===== src/rtl/cmp_branch_seq.sv =====
// Multi-cycle fetch/decode/execute sequencer for the 16-bit lab datapath.
// Owns the PC, drives the compare unit and resolves branches from its F flag.
module cmp_branch_seq #(
  parameter logic [15:0] RESET_PC = 16'h0000
) (
  input  logic        clk,
  input  logic        rst_n,
  output logic        imem_req,
  output logic [15:0] imem_addr,
  input  logic        imem_ack,
  input  logic [15:0] imem_rdata,
  output logic        cmp_en,
  output logic [3:0]  cmp_cond,
  input  logic        cmp_f,
  output logic [3:0]  rf_raddr_n,
  output logic [3:0]  rf_raddr_m,
  output logic        rf_we,
  output logic [3:0]  rf_waddr,
  output logic [15:0] pc,
  output logic        halted,
  input  logic        resume,
  output logic        illegal,
  output logic [15:0] retired
);

  typedef enum logic [2:0] {
    S_FETCH  = 3'd0,
    S_DECODE = 3'd1,
    S_EXEC   = 3'd2,
    S_WB     = 3'd3,
    S_HALT   = 3'd4
  } state_t;

  localparam logic [3:0] OP_NOP  = 4'h0;
  localparam logic [3:0] OP_CMP  = 4'h1;
  localparam logic [3:0] OP_B    = 4'h2;
  localparam logic [3:0] OP_ALU  = 4'h3;
  localparam logic [3:0] OP_HALT = 4'hF;

  state_t      state_q, state_d;
  logic [15:0] pc_q, pc_d;
  logic [15:0] ir_q, ir_d;
  logic [15:0] retired_q, retired_d;
  logic        illegal_q, illegal_d;
  logic        imem_req_q, imem_req_d;
  logic        cmp_en_q, cmp_en_d;
  logic        rf_we_q, rf_we_d;
  logic        halted_q, halted_d;

  logic [3:0]  opcode;
  logic        op_known;
  logic [15:0] pc_inc;
  logic [15:0] pc_branch;

  assign opcode    = ir_q[15:12];
  assign op_known  = (opcode == OP_NOP) || (opcode == OP_CMP) || (opcode == OP_B) ||
                     (opcode == OP_ALU) || (opcode == OP_HALT);
  assign pc_inc    = pc_q + 16'd1;
  assign pc_branch = pc_q + {{8{ir_q[7]}}, ir_q[7:0]};

  always_comb begin
    state_d   = state_q;
    pc_d      = pc_q;
    ir_d      = ir_q;
    retired_d = retired_q;
    illegal_d = illegal_q;

    case (state_q)
      S_FETCH: begin
        // Only an acknowledge to a request actually on the bus is accepted.
        if (imem_req_q && imem_ack) begin
          ir_d    = imem_rdata;
          state_d = S_DECODE;
        end
      end
      S_DECODE: begin
        if (!op_known) begin
          illegal_d = 1'b1;
        end
        if (opcode == OP_HALT) begin
          state_d   = S_HALT;
          retired_d = retired_q + 16'd1;
        end else begin
          state_d = S_EXEC;
        end
      end
      S_EXEC: begin
        if (opcode == OP_ALU) begin
          state_d = S_WB;
        end else begin
          state_d   = S_FETCH;
          retired_d = retired_q + 16'd1;
          pc_d      = ((opcode == OP_B) && cmp_f) ? pc_branch : pc_inc;
        end
      end
      S_WB: begin
        state_d   = S_FETCH;
        retired_d = retired_q + 16'd1;
        pc_d      = pc_inc;
      end
      S_HALT: begin
        if (resume) begin
          state_d = S_FETCH;
          pc_d    = pc_inc;
        end
      end
      default: begin
        state_d = S_FETCH;
      end
    endcase

    // Outputs are decoded from the next state so they come straight off flops.
    imem_req_d = (state_d == S_FETCH);
    cmp_en_d   = (state_d == S_EXEC) && (ir_d[15:12] == OP_CMP);
    rf_we_d    = (state_d == S_WB);
    halted_d   = (state_d == S_HALT);
  end

  always_ff @(posedge clk or negedge rst_n) begin
    if (!rst_n) begin
      state_q    <= S_FETCH;
      pc_q       <= RESET_PC;
      ir_q       <= 16'h0000;
      retired_q  <= 16'h0000;
      illegal_q  <= 1'b0;
      imem_req_q <= 1'b0;
      cmp_en_q   <= 1'b0;
      rf_we_q    <= 1'b0;
      halted_q   <= 1'b0;
    end else begin
      state_q    <= state_d;
      pc_q       <= pc_d;
      ir_q       <= ir_d;
      retired_q  <= retired_d;
      illegal_q  <= illegal_d;
      imem_req_q <= imem_req_d;
      cmp_en_q   <= cmp_en_d;
      rf_we_q    <= rf_we_d;
      halted_q   <= halted_d;
    end
  end

  assign imem_req   = imem_req_q;
  assign imem_addr  = pc_q;
  assign cmp_en     = cmp_en_q;
  assign cmp_cond   = ir_q[11:8];
  assign rf_raddr_n = ir_q[7:4];
  assign rf_raddr_m = ir_q[3:0];
  assign rf_we      = rf_we_q;
  assign rf_waddr   = ir_q[11:8];
  assign pc         = pc_q;
  assign halted     = halted_q;
  assign illegal    = illegal_q;
  assign retired    = retired_q;

endmodule

===== config.mk =====
export PLATFORM = ihp-sg13g2
export DESIGN_NAME = cmp_branch_seq
export DESIGN_NICKNAME = d
export VERILOG_FILES = /design/src/rtl/cmp_branch_seq.sv
export SDC_FILE = /design/constraint.sdc
export NUM_CORES = 1
export LEC_CHECK = 0
export ABC_AREA = 1
export BUFFER_PORTS_ARGS = -buffer_cell sg13g2_buf_2
export CORE_MARGIN = 18
export CORE_UTILIZATION = 54
export CTS_CLUSTER_DIAMETER = 40
export DETAILED_ROUTE_END_ITERATION = 10
export HOLD_SLACK_MARGIN = 0.1
export PLACE_DENSITY = 0.79
export SLEW_MARGIN = 0
export SYNTH_ARGS = -nofsm -noshare
export SYNTH_HDL_FRONTEND = slang
export SYNTH_SLANG_ARGS = --single-unit
export TNS_END_PERCENT = 50

===== constraint.sdc =====
create_clock -name clk -period 2.4 [get_ports clk]
set_clock_uncertainty 0.1 [all_clocks]
set_input_delay 0.36 -clock clk [delete_from_list [all_inputs] [get_ports clk]]
set_output_delay 0.36 -clock clk [all_outputs]
set_load 0.01 [all_outputs]

===== ihp-sg13g2_excerpts/config.mk =====
# Some lines of ihp-sg13g2/config.mk
# A value set with ?= is a default, which the design's own settings replace.
export DONT_USE_CELLS += \
sg13g2_lgcp_1 \
sg13g2_sighold \
sg13g2_slgcp_1 \
sg13g2_dfrbp_2
export MIN_ROUTING_LAYER    ?= Metal2
export MAX_ROUTING_LAYER    ?= Metal5

===== ihp-sg13g2_excerpts/tech.lef =====
# Some lines of ihp-sg13g2/lef/sg13g2_tech.lef
LAYER Metal2
  TYPE ROUTING ;
  DIRECTION VERTICAL ;
  PITCH 0.48 ;
  WIDTH 0.20 ;
END Metal2
LAYER Metal3
  TYPE ROUTING ;
  DIRECTION HORIZONTAL ;
  PITCH 0.42 ;
  WIDTH 0.20 ;
END Metal3
LAYER Metal4
  TYPE ROUTING ;
  DIRECTION VERTICAL ;
  PITCH 0.48 ;
  WIDTH 0.20 ;
END Metal4
LAYER Metal5
  TYPE ROUTING ;
  DIRECTION HORIZONTAL ;
  PITCH 0.42 ;
  WIDTH 0.20 ;
END Metal5
# Some lines of ihp-sg13g2/lef/sg13g2_stdcell.lef
SITE CoreSite
  CLASS CORE ;
  SIZE 0.48 BY 3.78 ;
END CoreSite

===== ihp-sg13g2_excerpts/setRC.tcl =====
# Some lines of ihp-sg13g2/setRC.tcl
# kohm/um and pF/um, for estimates until the routed wires are extracted.
set_layer_rc -layer Metal2 -resistance 2.53519E-03 -capacitance 1.69121E-04
set_layer_rc -layer Metal3 -resistance 1.54329E-03 -capacitance 1.82832E-04
set_layer_rc -layer Metal4 -resistance 6.31424E-04 -capacitance 1.66454E-04
set_layer_rc -layer Metal5 -resistance 6.84051E-04 -capacitance 8.57431E-05
set_wire_rc -signal -resistance 2.07259E-03 -capacitance 1.73072E-04
set_wire_rc -clock -resistance 2.48603E-03 -capacitance 1.44812E-04

===== ihp-sg13g2_excerpts/cells.lib =====
/* Parts of the Liberty data used for synthesis and timing (excerpt, values as in the source). It
   holds, for a selection of cell families, the type with the most total area after synthesis of the
   first run. It also covers part of the worst setup path after layout of the first run. Delay
   tables are given for some arcs of that path. Other cells, attributes and tables are omitted. */
/* ihp-sg13g2/lib/sg13g2_stdcell_typ_1p20V_25C.lib */
library (sg13g2_stdcell_typ_1p20V_25C) {
  delay_model : table_lookup;
  capacitive_load_unit (1,pf);
  leakage_power_unit : "1pW";
  time_unit : "1ns";
  voltage_unit : "1V";
  input_threshold_pct_fall : 50;
  input_threshold_pct_rise : 50;
  nom_temperature : 25;
  nom_voltage : 1.2;
  output_threshold_pct_fall : 50;
  output_threshold_pct_rise : 50;
  slew_lower_threshold_pct_fall : 20;
  slew_lower_threshold_pct_rise : 20;
  slew_upper_threshold_pct_fall : 80;
  slew_upper_threshold_pct_rise : 80;
  operating_conditions (sg13g2_stdcell_typ_1p20V_25C) {
    process : 1;
    temperature : 25;
    voltage : 1.2;
  }
  lu_table_template (TIMING_DELAY_7x7ds1) {
    variable_1 : input_net_transition;
    variable_2 : total_output_net_capacitance;
  }
  cell (sg13g2_a21oi_1) {
    area : 9.072;
    cell_leakage_power : 114.477;
    pin (Y) {
      direction : "output";
      function : "!((A1*A2)+B1)";
      max_capacitance : 0.3;
    }
    pin (A1) {
      direction : "input";
      capacitance : 0.00301392;
    }
    pin (A2) {
      direction : "input";
      capacitance : 0.00304949;
    }
    pin (B1) {
      direction : "input";
      capacitance : 0.00287829;
    }
  }
  cell (sg13g2_dfrbpq_1) {
    area : 48.9888;
    cell_leakage_power : 510.516;
    pin (Q) {
      direction : "output";
      function : "IQ";
      max_capacitance : 0.3;
      timing () {
        related_pin : "CLK";
        timing_sense : non_unate;
        timing_type : rising_edge;
        cell_rise (TIMING_DELAY_7x7ds1) {
          index_1 ("0.0186, 0.0966, 0.174, 0.3294, 0.6408, 1.263, 2.5074");
          index_2 ("0.001, 0.0234, 0.039, 0.0648, 0.108, 0.18, 0.3");
          values ( \
            "0.156312, 0.221556, 0.264872, 0.336742, 0.456284, 0.655461, 0.98727", \
            "0.193883, 0.259702, 0.303134, 0.374646, 0.494267, 0.693571, 1.02603", \
            "0.219552, 0.28525, 0.328671, 0.400172, 0.519756, 0.718981, 1.05283", \
            "0.258003, 0.323679, 0.367198, 0.438686, 0.558207, 0.75734, 1.0894", \
            "0.313349, 0.378983, 0.422406, 0.494019, 0.613563, 0.812697, 1.14462", \
            "0.389671, 0.455303, 0.498808, 0.570266, 0.689911, 0.889149, 1.22102", \
            "0.492522, 0.55849, 0.601935, 0.673454, 0.793027, 0.992345, 1.32417" \
          );
        }
      }
    }
    pin (CLK) {
      direction : "input";
      capacitance : 0.00276968;
    }
    pin (D) {
      direction : "input";
      capacitance : 0.00141962;
    }
    pin (RESET_B) {
      direction : "input";
      capacitance : 0.00508666;
    }
    ff (IQ,IQN) {
      clear : "RESET_B'";
      clocked_on : "CLK";
      next_state : "D";
    }
  }
  cell (sg13g2_nand2_1) {
    area : 7.2576;
    cell_leakage_power : 81.2456;
    pin (Y) {
      direction : "output";
      function : "!(A*B)";
      max_capacitance : 0.3;
    }
    pin (A) {
      direction : "input";
      capacitance : 0.00288593;
    }
    pin (B) {
      direction : "input";
      capacitance : 0.00297812;
    }
  }
  cell (sg13g2_nand2_2) {
    area : 10.8864;
    pin (Y) {
      direction : "output";
      function : "!(A*B)";
      max_capacitance : 0.6;
      timing () {
        related_pin : "B";
        timing_sense : negative_unate;
        timing_type : combinational;
        cell_fall (TIMING_DELAY_7x7ds1) {
          index_1 ("0.0186, 0.0966, 0.174, 0.3294, 0.6408, 1.263, 2.5074");
          index_2 ("0.001, 0.0468, 0.078, 0.1296, 0.216, 0.36, 0.6");
          values ( \
            "0.0335398, 0.133185, 0.199677, 0.309473, 0.493418, 0.799786, 1.31017", \
            "0.0573555, 0.170153, 0.237361, 0.347459, 0.53152, 0.838136, 1.34871", \
            "0.0707263, 0.201703, 0.271956, 0.383336, 0.567648, 0.874229, 1.38559", \
            "0.0874377, 0.253501, 0.332187, 0.450887, 0.638709, 0.946017, 1.45676", \
            "0.109149, 0.33448, 0.431088, 0.567201, 0.771483, 1.08904, 1.60204", \
            "0.141235, 0.454795, 0.580609, 0.752435, 0.993675, 1.34648, 1.8855", \
            "0.190172, 0.620193, 0.797667, 1.02807, 1.33693, 1.76615, 2.37824" \
          );
        }
      }
    }
    pin (A) {
      direction : "input";
      capacitance : 0.00559162;
    }
    pin (B) {
      direction : "input";
      capacitance : 0.00571313;
    }
  }
  cell (sg13g2_nor2_2) {
    area : 10.8864;
    pin (Y) {
      direction : "output";
      function : "!(A+B)";
      max_capacitance : 0.3;
      timing () {
        related_pin : "B";
        timing_sense : negative_unate;
        timing_type : combinational;
        cell_fall (TIMING_DELAY_7x7ds1) {
          index_1 ("0.0186, 0.0966, 0.174, 0.3294, 0.6408, 1.263, 2.5074");
          index_2 ("0.001, 0.0234, 0.039, 0.0648, 0.108, 0.18, 0.3");
          values ( \
            "0.0197571, 0.0476104, 0.0650549, 0.0937577, 0.141823, 0.221673, 0.354802", \
            "0.0386333, 0.0870498, 0.10944, 0.141944, 0.191559, 0.271936, 0.405015", \
            "0.0485818, 0.112864, 0.141504, 0.180362, 0.23623, 0.320312, 0.454285", \
            "0.060578, 0.150354, 0.188545, 0.239802, 0.308881, 0.40617, 0.549165", \
            "0.0757694, 0.202549, 0.257308, 0.327136, 0.420615, 0.5438, 0.714947", \
            "0.0931214, 0.270547, 0.349765, 0.451501, 0.580804, 0.751288, 0.973879", \
            "0.108972, 0.352664, 0.46555, 0.612956, 0.803258, 1.04346, 1.35258" \
          );
        }
      }
    }
    pin (A) {
      direction : "input";
      capacitance : 0.00580332;
    }
    pin (B) {
      direction : "input";
      capacitance : 0.00560432;
    }
  }
}

==> Word level (Yosys, flattened, before mapping) <==
Cells that the tools add are included.
{ "classes": {"addsub": 3, "eq_ne": 15, "mux": 14, "n_bitwise": 1, "reduce_logical": 16} }
{ "op_table": {"columns": ["op", "n"], "rows": [
  ["16-bit two-way mux", 7],
  ["16-bit one-hot mux with 3 select lines", 2],
  ["16-bit by 1-bit adder with 16-bit output (second input constant)", 2],
  ["16-bit adder", 1],
  ["3-bit by 2-bit equality test with 1-bit output (second input constant)", 4],
  ["3-bit one-hot mux with 4 select lines", 1],
  ["3-bit two-way mux", 3],
  ["4-bit by 1-bit equality test with 1-bit output (second input constant)", 2],
  ["4-bit by 2-bit equality test with 1-bit output (second input constant)", 2],
  ["3-bit equality test (second input constant)", 2],
  ["3-bit zero test", 2],
  ["2-bit inequality test (second input constant)", 3],
  ["3-bit AND reduction", 2],
  ["3-bit nonzero test", 2],
  ["4-bit equality test (second input constant)", 1],
  ["4-bit zero test", 1],
  ["1-bit logical OR", 4],
  ["2-bit AND reduction", 2],
  ["3-bit by 1-bit equality test with 1-bit output (second input constant)", 1],
  ["1-bit logical AND", 3],
  ["2-bit two-way mux", 1],
  ["1-bit NOT", 1]
]} }
{ "totals": {"ff_bits": 56, "in_bits": 21} }

==> Depth between registers and ports, before layout <==
Gate-level depths: netlist of the first run.
{ "logic_depth": {"ltp_word": 7, "ltp_mapped": 20, "depth_no_buf": 20} }

==> Worst setup path after synthesis of the first run <==
Ideal clock, no wire load.
{ "synth_path": {"path_kind": "register to register", "startpoint": "register halted (netlist name)", "endpoint": "register retired_q[15] (netlist: retired[15])", "setup_time_ns": 0.123, "arrival_time_ns": 1.698, "path_slack_ns": 0.479, "stages_incl_launch_ff": 18, "period_less_slack_ns": 1.921, "path_cell_list": "dfrbpq_1 inv_1 nand3_1 nor2_2 nand2b_2 nor3_2 nand4_1 nor2b_2 nand3_1 nor2b_2 nand2_2 nor2b_2 nand2_2 nor2b_2 nand2_2 nor2b_2 nand3_1 xnor2_1"} }
{ "synth_rtl": {"columns": ["item", "line", "rtl"], "rows": [
  ["end signal, assigned", "134", "retired_q <= retired_d;"],
  ["end, declared", "43", "logic [15:0] retired_q, retired_d;"]
]} }

==> Final worst setup path of the first run <==
{ "layout_path": {"startpoint": "register ir_q[12]", "endpoint": "register retired_q[15] (netlist: retired[15])"} }
{ "layout_via": {"elab_chain_cells": 3, "elab_cells_between_ends": 5, "cone_classes": "eq/ne (4); reduce/logical (1)"} }
{ "layout_lines": {"columns": ["item", "line", "rtl"], "rows": [
  ["start, declared", "42", "logic [15:0] ir_q, ir_d;"],
  ["start signal, assigned", "133", "ir_q <= ir_d;"],
  ["4-bit equality test or 4-bit by 2-bit equality test with 1-bit output (tied branches)", "80, 88", null],
  ["2-bit inequality test (no line)", null, null],
  ["3-bit AND reduction (no line) *", null, null]
]} }
Every way passes the cells marked *; elsewhere a longest branch is shown, timed or not.
A chain may end at the register's enable or synchronous reset.

==> Cells and area after synthesis of the first run, for the excerpt's cell types <==
{ "synth_cells_by_type": {"columns": ["cell_type", "n", "area_um2"], "rows": [
  ["dfrbpq_1", 55, 2694.4],
  ["nand2_1", 53, 384.7],
  ["a21oi_1", 41, 372.0],
  ["nand2_2", 6, 65.3],
  ["nor2_2", 2, 21.8],
  ["types not in the excerpt (20)", 241, 2178.6],
  ["total", 398, 5716.7]
]} }

==> Slew, load and delay along the final worst setup path of the first run <==
Extracted parasitics: loads include the wires, and delays are computed at the effective capacitance, not at the whole load.
{ "layout_launch": {"path_kind": "register to register", "launch_clock_arrival_ns": 0.2344} }
{ "layout_path_arcs": {"columns": ["cell_type", "arc", "edges", "wire_delay_in_ns", "input_transition_ns", "load_pF", "cell_delay_ns"], "rows": [
  ["dfrbpq_1", "CLK->Q", "rise->rise", 0.0000, 0.0476, 0.0102, 0.1972],
  ["nand2_2", "B->Y", "rise->fall", 0.0001, 0.0509, 0.0114, 0.0672],
  ["nor3_2", "C->Y", "fall->rise", 0.0001, 0.0490, 0.0118, 0.1050],
  ["nor2_2", "B->Y", "rise->fall", 0.0001, 0.1092, 0.0114, 0.0639],
  ["nand2b_2", "A_N->Y", "fall->fall", 0.0000, 0.0413, 0.0088, 0.1131],
  ["nor3_2", "C->Y", "fall->rise", 0.0001, 0.0418, 0.0176, 0.1287],
  ["nand4_1", "A->Y", "rise->fall", 0.0002, 0.1422, 0.0132, 0.2002],
  ["nor2b_2", "A->Y", "fall->rise", 0.0001, 0.1897, 0.0172, 0.1260],
  ["nand3_1", "A->Y", "rise->fall", 0.0002, 0.1092, 0.0149, 0.1655],
  ["nor2b_2", "A->Y", "fall->rise", 0.0001, 0.1505, 0.0147, 0.1086],
  ["nand2_2", "A->Y", "rise->fall", 0.0002, 0.0942, 0.0132, 0.0801],
  ["nor2b_2", "A->Y", "fall->rise", 0.0001, 0.0610, 0.0134, 0.0809],
  ["nand2_2", "A->Y", "rise->fall", 0.0001, 0.0762, 0.0132, 0.0741],
  ["nor2b_2", "A->Y", "fall->rise", 0.0001, 0.0582, 0.0136, 0.0805],
  ["nand2_2", "A->Y", "rise->fall", 0.0002, 0.0765, 0.0136, 0.0751],
  ["nor2b_2", "A->Y", "fall->rise", 0.0001, 0.0592, 0.0143, 0.0831],
  ["nand3_1", "A->Y", "rise->fall", 0.0002, 0.0794, 0.0054, 0.0926],
  ["xnor2_1", "B->Y", "fall->fall", 0.0000, 0.0759, 0.0022, 0.1006]
]} }
{ "layout_capture": {"arrival_time_ns": 2.1786, "t_required_ns": 2.4246, "path_slack_ns": 0.2459} }

==> results.md, run 1 <==
Clock tree:
- The H-tree was split into 3 levels.
- The later pin in the worst-skew pair is clocked with a latency of 0.24 ns.
- The number of clock buffers inserted by TritonCTS is 9.
- The clock transition time at the flip-flop clock pins of the worst setup and hold paths is 0.05 ns.
- The tree built by TritonCTS fans out to 55 sinks.
- Post-CTS repair changed the size of 0 cells.
- The number of hold buffers added after cts is 0.
- The cell chosen for the clock root is buf_4.
- The clock passes through at most 2 buffers.
- The TritonCTS clock tree is done.
- Buffers added to address setup during post-CTS repair amount to 0.

Synth:
- The post-synth design cell area is 5720 um^2.
- Synthesis produced 398 cells.
- After synthesis, the most frequently instantiated cells are dfrbpq_1 (55), nand2_1 (53), inv_1 (48).
- The sequential-to-total area share from yosys stat is 47.1%.
- dfrbpq_1 takes more of the synthesized area than any other cell.
- The netlist uses 25 different library cells.
- The flip-flop and latch count after synthesis is 55.
- The synthesis warning total is 1.
- The area share of the largest cell type after synthesis is 47.1%.
- Sorting the synthesized cells by area gives the leading types as dfrbpq_1 (47%), nand2_1 (6.7%), a21oi_1 (6.5%), buf_1 (5.3%), inv_1 (4.6%).
- The dominant register cell in the synthesized netlist is dfrbpq_1.
- The synthesized area per cell is 14.4 um^2.
- The most frequently used cell type in the post-synthesis netlist is dfrbpq_1.
- Counting every net in the synthesized netlist gives 419.

Final layout:
- Of the cells placed in the final design, the portion with a size suffix greater than 1 is 25.3%.
- The number of nets in the final layout is 497.
- The register area is 2700 um^2.
- Fill cells in the final layout number 530.
- The final standard cell utilization of the core is 64.8%.
- The finished layout holds 475 standard cells, fillers aside.
- The antenna cell count is 0.
- The area used by multi-input combinational logic is 2440 um^2.
- The cell area after layout is 6510 um^2.
- The area growth from synthesis to layout is 13.8%.

Worst setup path:
- The cell occurring most often along the worst timing path is nor2b_2.
- Walking the worst path, the cells encountered are nand2_2, nor3_2, nor2_2, nand2b_2, nor3_2, nand4_1, nor2b_2, nand3_1, nor2b_2, nand2_2, nor2b_2, nand2_2, nor2b_2, nand2_2, nor2b_2, nand3_1, xnor2_1.
- The required time at the endpoint of the critical path is 2.42 ns.
- The largest fanout on the critical path is 4.
- Together, buffers and inverters on the worst path number 0.
- The worst register-to-register path begins at ir_q[12].
- The critical path arrival is 2.18 ns.
- The worst setup path is launched from a flip-flop.
- For this run, the slowest stage of the critical path takes 0.20 ns.
- The cell class contributing the biggest share of worst-path delay is simple AND/OR/NAND/NOR gates.
- The worst setup path is captured at a flip-flop.
- The startpoint-to-endpoint class of the critical path is reg2reg.
- Tracing the worst setup path back leads to its startpoint at ir_q[12].
- The cell type of the slowest stage on the worst timing path is dfrbpq_1.

GRT:
- Entering global routing, the biggest net connects 9 pins.
- In the global route stage, overall resource usage came out at 7.71%.
- The first global-routing pass estimated 16800 um of wire.
- The number of global-route vias before repair came to 2700.
- The initial antenna violation count is 0.
- The total global routing overflow is 0.

STA:
- Setup violations remaining at the end of the flow were counted as 0.
- The max-fanout violation count is 0.
- The transition at the pin with the smallest max-transition slack is 0.302 ns.
- The final hold violation count is 0.
- The smallest setup slack after layout is 0.246 ns.
- In the finished design, the share of the clock period the worst path needs comes to 89.8%.
- The final count of pins violating max slew came to 0.
- The relative max-transition margin is 87.9%.
- The worst hold margin is 0.184 ns.
- The total negative slack is 0 ns.
- The highest attainable clock frequency is 0.464 GHz.
- Setup repair after global routing left no endpoint under its margin.
- The routed design could run at a clock period as short as 2.15 ns.

Floorplanning:
- Measured along the y axis, the die boundary spans 139 um.
- The number of standard-cell rows in the floorplan is 26.
- The area of the core is 10000 um^2.
- The number of well taps is 0.
- The I/O pin count is 90.
- For this configuration, the core starts out at a cell density of 56.9%.
- The die covers 19300 um^2.
- The width of the die is 139 um.

Route:
- The number of DRC violations after detailed-routing iteration 0 is 182.
- The post-route antenna net violation count is 0.
- The residual DRC count is 0.
- Summed over all layers, the routed wires come to 10500 um.
- The average wire length per cell after detail routing is 22.2 um.
- The length of the first detailed-routing pass in iterations is 4.
- The total number of vias is 2656.
- The post-detailed-route via-to-cell ratio is 5.59.

Power and ir drop:
- Summing internal, switching and leakage power gives 3.62 mW.
- The power per cell area is 556 nW/um^2.
- The reported leakage power is 254 nW.
- The worst voltage drop across the vdd grid is 4.46 mV.

Job:
- The max-cap violation count is 0.

Placement:
- The worst slack after detailed placement is 0.276 ns.
- The area after detailed placement is 6360 um^2.
- The count of buffers added on input and output ports is 89.
- At the end of routability-driven placement, the weighted congestion stood at 0.535.
- The cell total after placement is 465.
- Once detailed placement completed, the half-perimeter wirelength came to 8530 um.

Status:
- The run finished with clean final reports.

Min path:
- The path category of the worst min-delay check is reg2reg.
- The worst hold path begins at retired[15].
## registers in the layout (all words and copies together), names as in the netlist
signal	count
imem_addr	16
ir_q	16
retired	16
state_q	2
cmp_en	1
halted	1
illegal	1
imem_req	1
rf_we	1
## layer usage
metal	part of all wire, %	track usage [%]	routed length (um)
Metal2	54	20.2	5660
Metal3	44	11.6	4590
Metal4	2.8	0.218	293
Metal5	0	0	0
## area by class of cell
type | instances | share of cell area [%]
repair buffers | 109 | 14.6
clock inverters | 1 | 0.0836
multi-input cells | 250 | 37.5
inverters | 51 | 4.35
flip-flops and latches | 55 | 41.5
clock buffers | 9 | 2.01
## logic make-up (layout without fill, tap and decap cells)
logic type,after synthesis,count (layout),synth area share (%)
compound gates,75,75,12.6
xor+xnor,25,25,6.35
buf+inv,93,170,10.3
flops,55,55,47.1
mux,9,9,2.86
simple gates,141,141,20.8
## placed cells by master, fill, tap and decap left out, drive strengths merged, types with 5 or more instances in the layout
cell type,netlist,routed
a21oi,41,41
a22oi,12,12
buf,42,118
dfrbpq,55,55
inv,51,52
mux2,9,9
nand2,59,59
nand3,10,10
nand4,5,5
nor2,37,37
nor2b,15,15
nor3,7,7
o21ai,17,17
xnor2,10,10
xor2,15,15
## worst paths after layout
path	to	slack (ns)	depth (start not counted)
hold reg to reg	retired[15]	0.18	1
hold / removal	retired[15]	0.18	1
setup / recovery	retired[15]	0.25	17
min in group asynchronous	retired[2]	0.20	1
setup reg to reg	retired[15]	0.25	17
max in group asynchronous	ir_q[6]	1.48	3
## report_power, final
group | switching (mW) | internal, mW
registers | 0.195 | 1.65
clock network | 0.191 | 0.140
logic | 0.820 | 0.626
Power figures use the tool's default switching activity.
==> inputs of run 2 (changes only) <==
Settings changed: BUFFER_PORTS_ARGS -buffer_cell sg13g2_buf_2 to not set, CORE_ASPECT_RATIO set to 1.2, CORE_UTILIZATION 54 to 55, DONT_BUFFER_PORTS set to 1, PLACE_DENSITY 0.79 to 0.7.
==> run 2 against run 1 <==
Worst hold slack got worse by 0.057 ns. Register-to-register slack barely moved. Non-clock buffer count shrank 92. Critical path type unchanged. Highest routed layer unchanged.
==> results.md, run 2 (synthesis results as in run 1) <==
Worst setup path:
- The cell occurring most often along the worst timing path is nor2b_2.
- The signal on the critical path passes through inv_1, nand3_1, nor2_2, nand2b_2, nor3_2, nand4_1, nor2b_2, nand3_1, nor2b_2, nand2_2, nor2b_2, nand2_2, nor2b_2, nand2_2, nor2b_2, nand3_1, xnor2_1.
- The largest fanout on the critical path came to 4 (unchanged).
- The delay of the slowest cell on the worst path is 0.25 ns (+0.05 ns).
- The worst setup path is launched from a flip-flop.
- The critical path arrival came to 2.17 ns (about the same).
- The required time at the endpoint of the critical path is 2.41 ns (about the same).
- The startpoint-to-endpoint class of the critical path is reg2reg.
- The largest individual stage delay along the critical path comes from the cell dfrbpq_1.
- The worst setup path is captured at a flip-flop.

GRT:
- The largest net degree at the start of global routing is 56 (+47).
- The total routing resource utilization after global routing is 7.13% (-0.57 points).
- The number of global-route vias before repair is 2434 (-9.9%).
- The initial antenna violation count is 0 (unchanged).
- The first-pass GRT wire length is 15200 um (-9.6%).
- The total global routing overflow came to 0 (unchanged).

Floorplanning:
- The effective utilization at floorplan came to 56.3% (-0.60 points).
- The number of well taps is 0 (unchanged).
- The I/O pin count came to 90 (unchanged).
- The chip height is 148 um (+6.3%).
- The full die area was 19100 um^2 (-1.2%).
- The number of standard-cell rows in the floorplan is 29 (+12%).
- The area of the core is 10200 um^2 (+1.1%).
- The width of the die came to 129 um (-7.1%).

Job:
- The max-cap violation count came to 0 (unchanged).

Placement:
- The last weighted congestion value of the routability-driven placer was 0.505 (-5.6%).
- The half-perimeter wire length after detailed placement is 7390 um (-13%).
- The worst slack after detailed placement is 0.213 ns (-0.0632 ns).
- The number of buffers inserted by port buffering is 0 (-100%).
- The cell total after placement is 371 (-20%).

Route:
- The number of DRC violations after detailed-routing iteration 0 is 97 (-47%).
- The residual DRC count is 0 (unchanged).
- The post-detailed-route via-to-cell ratio is 6.28 (+12%).
- The average wire length per cell after detail routing was 24.6 um (+11%).
- The post-detailed-routing wire length was 9430 um (-11%).
- The length of the first detailed-routing pass in iterations is 4 (unchanged).
- The total number of vias is 2406 (-9.4%).
- The post-route antenna net violation count came to 0 (unchanged).

Status:
- The run finished with clean final reports.

STA:
- The smallest setup slack after layout is 0.242 ns (-0.00388 ns).
- The total negative slack is 0 ns (unchanged).
- The final hold violation count is 0 (unchanged).
- The post-route fraction of the period consumed by the critical path is 89.9% (+0.16 points).
- The count of final setup violators is 0 (unchanged).
- The transition at the pin with the smallest max-transition slack is 0.289 ns (-0.0128 ns).
- The relative max-transition margin is 88.5% (+0.51 points).
- The final critical path time including I/O delays and setup is 2.16 ns (+0.00388 ns).
- Setup repair after global routing left no endpoint under its margin.
- The highest attainable clock frequency is 0.463 GHz (-0.18%).
- The max-fanout violation count is 0 (unchanged).
- The final count of pins violating max slew came to 0 (unchanged).

Power and ir drop:
- The sum of internal, switching and leakage power is 3.38 mW (-6.7%).
- The power per cell area is 594 nW/um^2 (+6.7%).
- The reported leakage power is 301 nW (+18%).
- The worst voltage drop across the vdd grid came to 7.20 mV (+62%).

Min path:
- The worst hold path belongs to the class in2async.

Final layout:
- The post-route non-filler standard cell count is 383 (-19%).
- The ratio of cells with drive above 1 in the final layout is 8.09% (-17 points).
- The area growth from synthesis to layout is -0.508%.
- The number of nets in the final layout was 405 (-19%).
- The library cell used most frequently in the layout, excluding fill and tap cells, is dfrbpq_1.
- The top cell types in the final layout, fill and taps aside, are dfrbpq_1 (54), nand2_1 (53), inv_1 (49).
- The antenna cell count is 0 (unchanged).

Clock tree:
- The clock net sink count came to 55 (unchanged).
- The cell chosen for the clock root is buf_4.
- The number of clock buffers inserted by TritonCTS came to 9 (unchanged).
- TritonCTS built the clock tree.
- The number of levels in the clock H-tree was 3 (unchanged).
- The clock latency reported for the late side of the worst-skew pair is 0.23 ns (about the same).
- The number of buffers on the longest clock path was 2 (unchanged).
- The clock transition time at the flip-flop clock pins of the worst setup and hold paths is 0.05 ns (about the same).
## run 2: per-stage QoR
stage | hold slack [ns] | util, % | instance area (um^2)
CTS | 0.123 | 55.7 | 5660
detailed placement | 0.214 | 54.4 | 5520
global placement | 0.206 | 54.4 | 5520
floorplan | 0.184 | - | 5720
finish | 0.127 | 56.0 | 5690
global route | 0.104 | 56.0 | 5690
## run 2: report_power, final
part / total [mW] / internal [mW] / switching (mW)
Clock: 0.325 / 0.140 / 0.185
Combinational: 1.11 / 0.448 / 0.664
Sequential: 1.94 / 1.65 / 0.292
## run 2: repair_timing
item                                    CTS  global route
hold buffers                              0             1
hold endpoints to repair                  0             1
setup buffers                             0             1
gates resized for setup                   0             2
endpoints found under the setup margin    0             2
## run 2: layout make-up
type,count,area [um^2]
multi-input combinational,250,2440
fill,571,4470
inverter,51,283
clock buffer,9,131
sequential,55,2700
clock inverter,1,5.44
timing repair buffer,17,134
## run 2: critical path: cells and delay by family, from the launching register on
kind / cells / cell delay, ns
XOR/XNOR: 1 / 0.11
flip-flops: 1 / 0.25
buffers and inverters: 1 / 0.08
AND/OR/NAND/NOR: 15 / 1.51
## run 2: worst paths after layout
kind,slack (ns),from,to,cells past startpoint
worst max register to register,0.24,halted,retired[15],17
max in group asynchronous,1.69,rst_n,retired[9],1
min in group clk,0.14,imem_rdata[5],ir_q[5],2
worst min register to register,0.23,retired[8],retired[8],1
worst max-delay path,0.24,halted,retired[15],17
worst min-delay path,0.13,rst_n,retired[10],0
## run 2: routing by layer
layer | vias to the layer above | global-route usage [%] | wire (um)
Metal5 | - | 0 | 0
Metal4 | 0 | 0 | 131
Metal3 | 37 | 10.6 | 3870
Metal1 | 1275 | - | -
Metal2 | 1094 | 18.8 | 5430
==> inputs of run 3 (changes only) <==
Clock period 2.4 ns to 2 ns, I/O delays scaled along.
==> run 3 against run 2 <==
Sequential share of layout area decreased by 5.1 points. Non-clock buffer count increased by 61. Worst setup slack got worse by 0.16 ns. Clock-buffer cell count unchanged. Maximum frequency increased by 12%. Clock power increased by 22%. Critical path depth unchanged. Flip-flop and latch count unchanged. Global-route usage increased by 0.51 points. First-iteration DRC count increased by 57%. Wire length increased by 13%. Final cell count increased by 16%. Critical path type unchanged.
==> results.md, run 3 (synthesis results as in run 1) <==
Final layout:
- From synthesis to final layout, the design area changed by 11.7%.
- In the layout the commonest cells are buf_1 (58), dfrbpq_1 (51), inv_1 (49).
- The cell area after layout is 6380 um^2 (+12%).
- The final standard cell utilization of the core is 62.9% (+6.9 points).
- The number of nets in the final layout is 466 (+15%).
- The most common cell after layout, fill and taps aside is buf_1.
- The final-layout fill cell count is 527 (-7.7%).
- The ratio of cells with drive above 1 in the final layout is 13.7% (+5.6 points).
- The post-route non-filler standard cell count is 444 (+16%).
- The antenna cell count is 0 (unchanged).

GRT:
- The largest net degree at the start of global routing is 42 (-25%).
- The initial antenna violation count is 0 (unchanged).
- The total routing resource utilization after global routing came to 7.65% (+0.51 points).
- The total global routing overflow came to 0 (unchanged).
- The number of global-route vias before repair came to 2482 (+2.0%).
- The first-pass GRT wire length came to 16200 um (+6.6%).

Route:
- The post-detailed-routing wire length is 10700 um (+13%).
- The number of DRC violations after detailed-routing iteration 0 was 152 (+57%).
- The average wire length per cell after detail routing came to 24.0 um (-2.5%).
- The post-detailed-route via-to-cell ratio was 5.84 (-7.1%).
- The length of the first detailed-routing pass in iterations is 6 (+2).
- The total number of vias was 2592 (+7.7%).
- The residual DRC count is 0 (unchanged).
- The post-route antenna net violation count came to 0 (unchanged).

STA:
- Setup repair after global routing could not meet its margin everywhere.
- The worst hold margin is 0.124 ns (-0.00310 ns).
- The max-fanout violation count is 0 (unchanged).
- The final critical path time including I/O delays and setup is 1.92 ns (-0.237 ns).
- The transition at the pin with the smallest max-transition slack is 0.327 ns (+0.0378 ns).
- The final count of pins violating max slew came to 0 (unchanged).
- The relative max-transition margin is 87.0% (-1.5 points).
- The highest attainable clock frequency is 0.521 GHz (+12%).
- The final hold violation count is 0 (unchanged).
- The count of final setup violators is 0 (unchanged).
- The post-route fraction of the period consumed by the critical path is 96.0% (+6.1 points).

Worst setup path:
- The critical path capture point is retired[13].
- The sort of element at the end of the critical path is a flip-flop.
- The critical path launch point type is a flip-flop.
- The cell count of the worst reg-to-reg path is 17 (unchanged).
- The critical path arrival is 1.93 ns (-0.24 ns).
- The endpoint identified for the worst register-to-register timing path is retired[13].
- The startpoint identified for the worst register-to-register timing path is ir_q[12].
- The timing startpoint of the critical path is ir_q[12].
- The setup slack of the most critical reg-to-reg path is 0.08 ns (-0.16 ns).
- By startpoint and endpoint, the worst setup path is classified as reg2reg.
- The required time at the endpoint of the critical path is 2.01 ns (-0.40 ns).
- The largest fanout on the critical path is 3 (-1).

Floorplanning:
- The full die area is 19100 um^2 (unchanged).
- The number of well taps is 0 (unchanged).
- The I/O pin count is 90 (unchanged).
- The number of standard-cell rows in the floorplan was 29 (unchanged).
- The effective utilization at floorplan was 56.3% (unchanged).
- The area of the core is 10200 um^2 (unchanged).
- The chip height is 148 um (unchanged).
- The width of the die is 129 um (unchanged).

Placement:
- The number of buffers inserted by port buffering was 0 (unchanged).
- The last weighted congestion value of the routability-driven placer is 0.499 (-1.2%).
- The area after detailed placement came to 5660 um^2 (+2.6%).
- The half-perimeter wire length after detailed placement came to 7750 um (+4.9%).
- The cell total after placement was 390 (+5.1%).

Clock tree:
- The number of buffers on the longest clock path was 2 (unchanged).
- The number of levels in the clock H-tree came to 3 (unchanged).
- The clock transition time at the flip-flop clock pins of the worst setup and hold paths came to 0.05 ns (about the same).
- The number of clock buffers inserted by TritonCTS came to 9 (unchanged).
- The TritonCTS clock tree is done.
- The clock net sink count came to 55 (unchanged).
- The clock latency reported for the late side of the worst-skew pair is 0.24 ns (about the same).
- The cell sitting at the root of the clock tree is a buf_4.

Power and ir drop:
- The reported leakage power is 270 nW (-10%).
- The worst voltage drop across the vdd grid is 8.81 mV (+22%).
- The power per cell area is 680 nW/um^2 (+14%).
- The sum of internal, switching and leakage power was 4.34 mW (+29%).

Status:
- The flow ran to the end, and the final reports show no timing, DRC or antenna violations.

Min path:
- The path category of the worst min-delay check is in2reg.
- The worst hold path passes through 2 cells.

Job:
- The max-cap violation count is 0 (unchanged).
[run 3: cell types whose count changed in the layout (fill, tap and decap cells not counted), moves of 4 or more]
cell	change
buf_1	+43
dlygate4sd3_1	+15
nand2_1	-17
nand2_2	+17
nor2_1	-4
nor2_2	+4
[run 3: layout make-up]
class | count | area, um^2 | share of cell area [%]
multi-input cells | 250 | 2530 | 39.6
clock inverters | 1 | 5.44 | 0.0853
repair buffers | 78 | 733 | 11.5
clock buffers | 9 | 131 | 2.05
flip-flops and latches | 55 | 2700 | 42.3
inverters | 51 | 283 | 4.43
[run 3: worst max-delay path, cell delays in order, from the launching register on]
cell and delay, ns:
dfrbpq_2 0.20, nand2_2 0.07, nor3_2 0.12, nor2_2 0.06
nand2b_2 0.12, nor3_2 0.08, nand4_1 0.18, nor2b_2 0.09
nand3_1 0.11, nor2b_2 0.09, nand2_2 0.07, nor2b_2 0.06
nand2_2 0.07, nor2b_2 0.07, nand2_2 0.07, nor2b_2 0.07
buf_1 0.09, xor2_1 0.09
[run 3: worst min-delay path by stage]
stage                    from          end  slack, ns
6_report               resume       halted       0.12
4_1_cts        imem_rdata[13]     ir_q[13]       0.10
5_1_grt                resume       halted       0.10
3_3_place_gp      retired[15]  retired[15]       0.21
3_5_place_dp      retired[15]  retired[15]       0.21
2_1_floorplan      state_q[0]        rf_we       0.18
[run 3: per-stage QoR]
step           setup WS [ns]  TNS (ns)
2_1_floorplan         0.0793         0
3_3_place_gp          0.0692         0
3_5_place_dp         -0.0140   -0.0225
4_1_cts              -0.0205   -0.0205
5_1_grt              -0.0957    -0.307
6_report              0.0792         0
[run 3: per-layer routing]
layer	wire [um]	global-route usage [%]	share of wire (%)	vias to the layer above
Metal3	4120	10.1	39	38
Metal4	158	0.0243	1.5	0
Metal2	6380	21.7	60	1158
Metal5	0	0	0	-
Metal1	-	-	-	1396
[run 3: what timing repair did]
| item | CTS | global route |
|---|---|---|
| setup buffers | 2 | 17 |
| pin swaps | 0 | 8 |
| hold endpoints to repair | 54 | 1 |
| setup endpoints to repair | 2 | 11 |
| resized for setup | 1 | 30 |
| hold buffers | 15 | 1 |
[run 3: power breakdown]
| group | switching, mW | internal (mW) | total, mW |
|---|---|---|---|
| clock network | 0.229 | 0.168 | 0.397 |
| registers | 0.329 | 1.98 | 2.31 |
| logic | 0.952 | 0.680 | 1.63 |
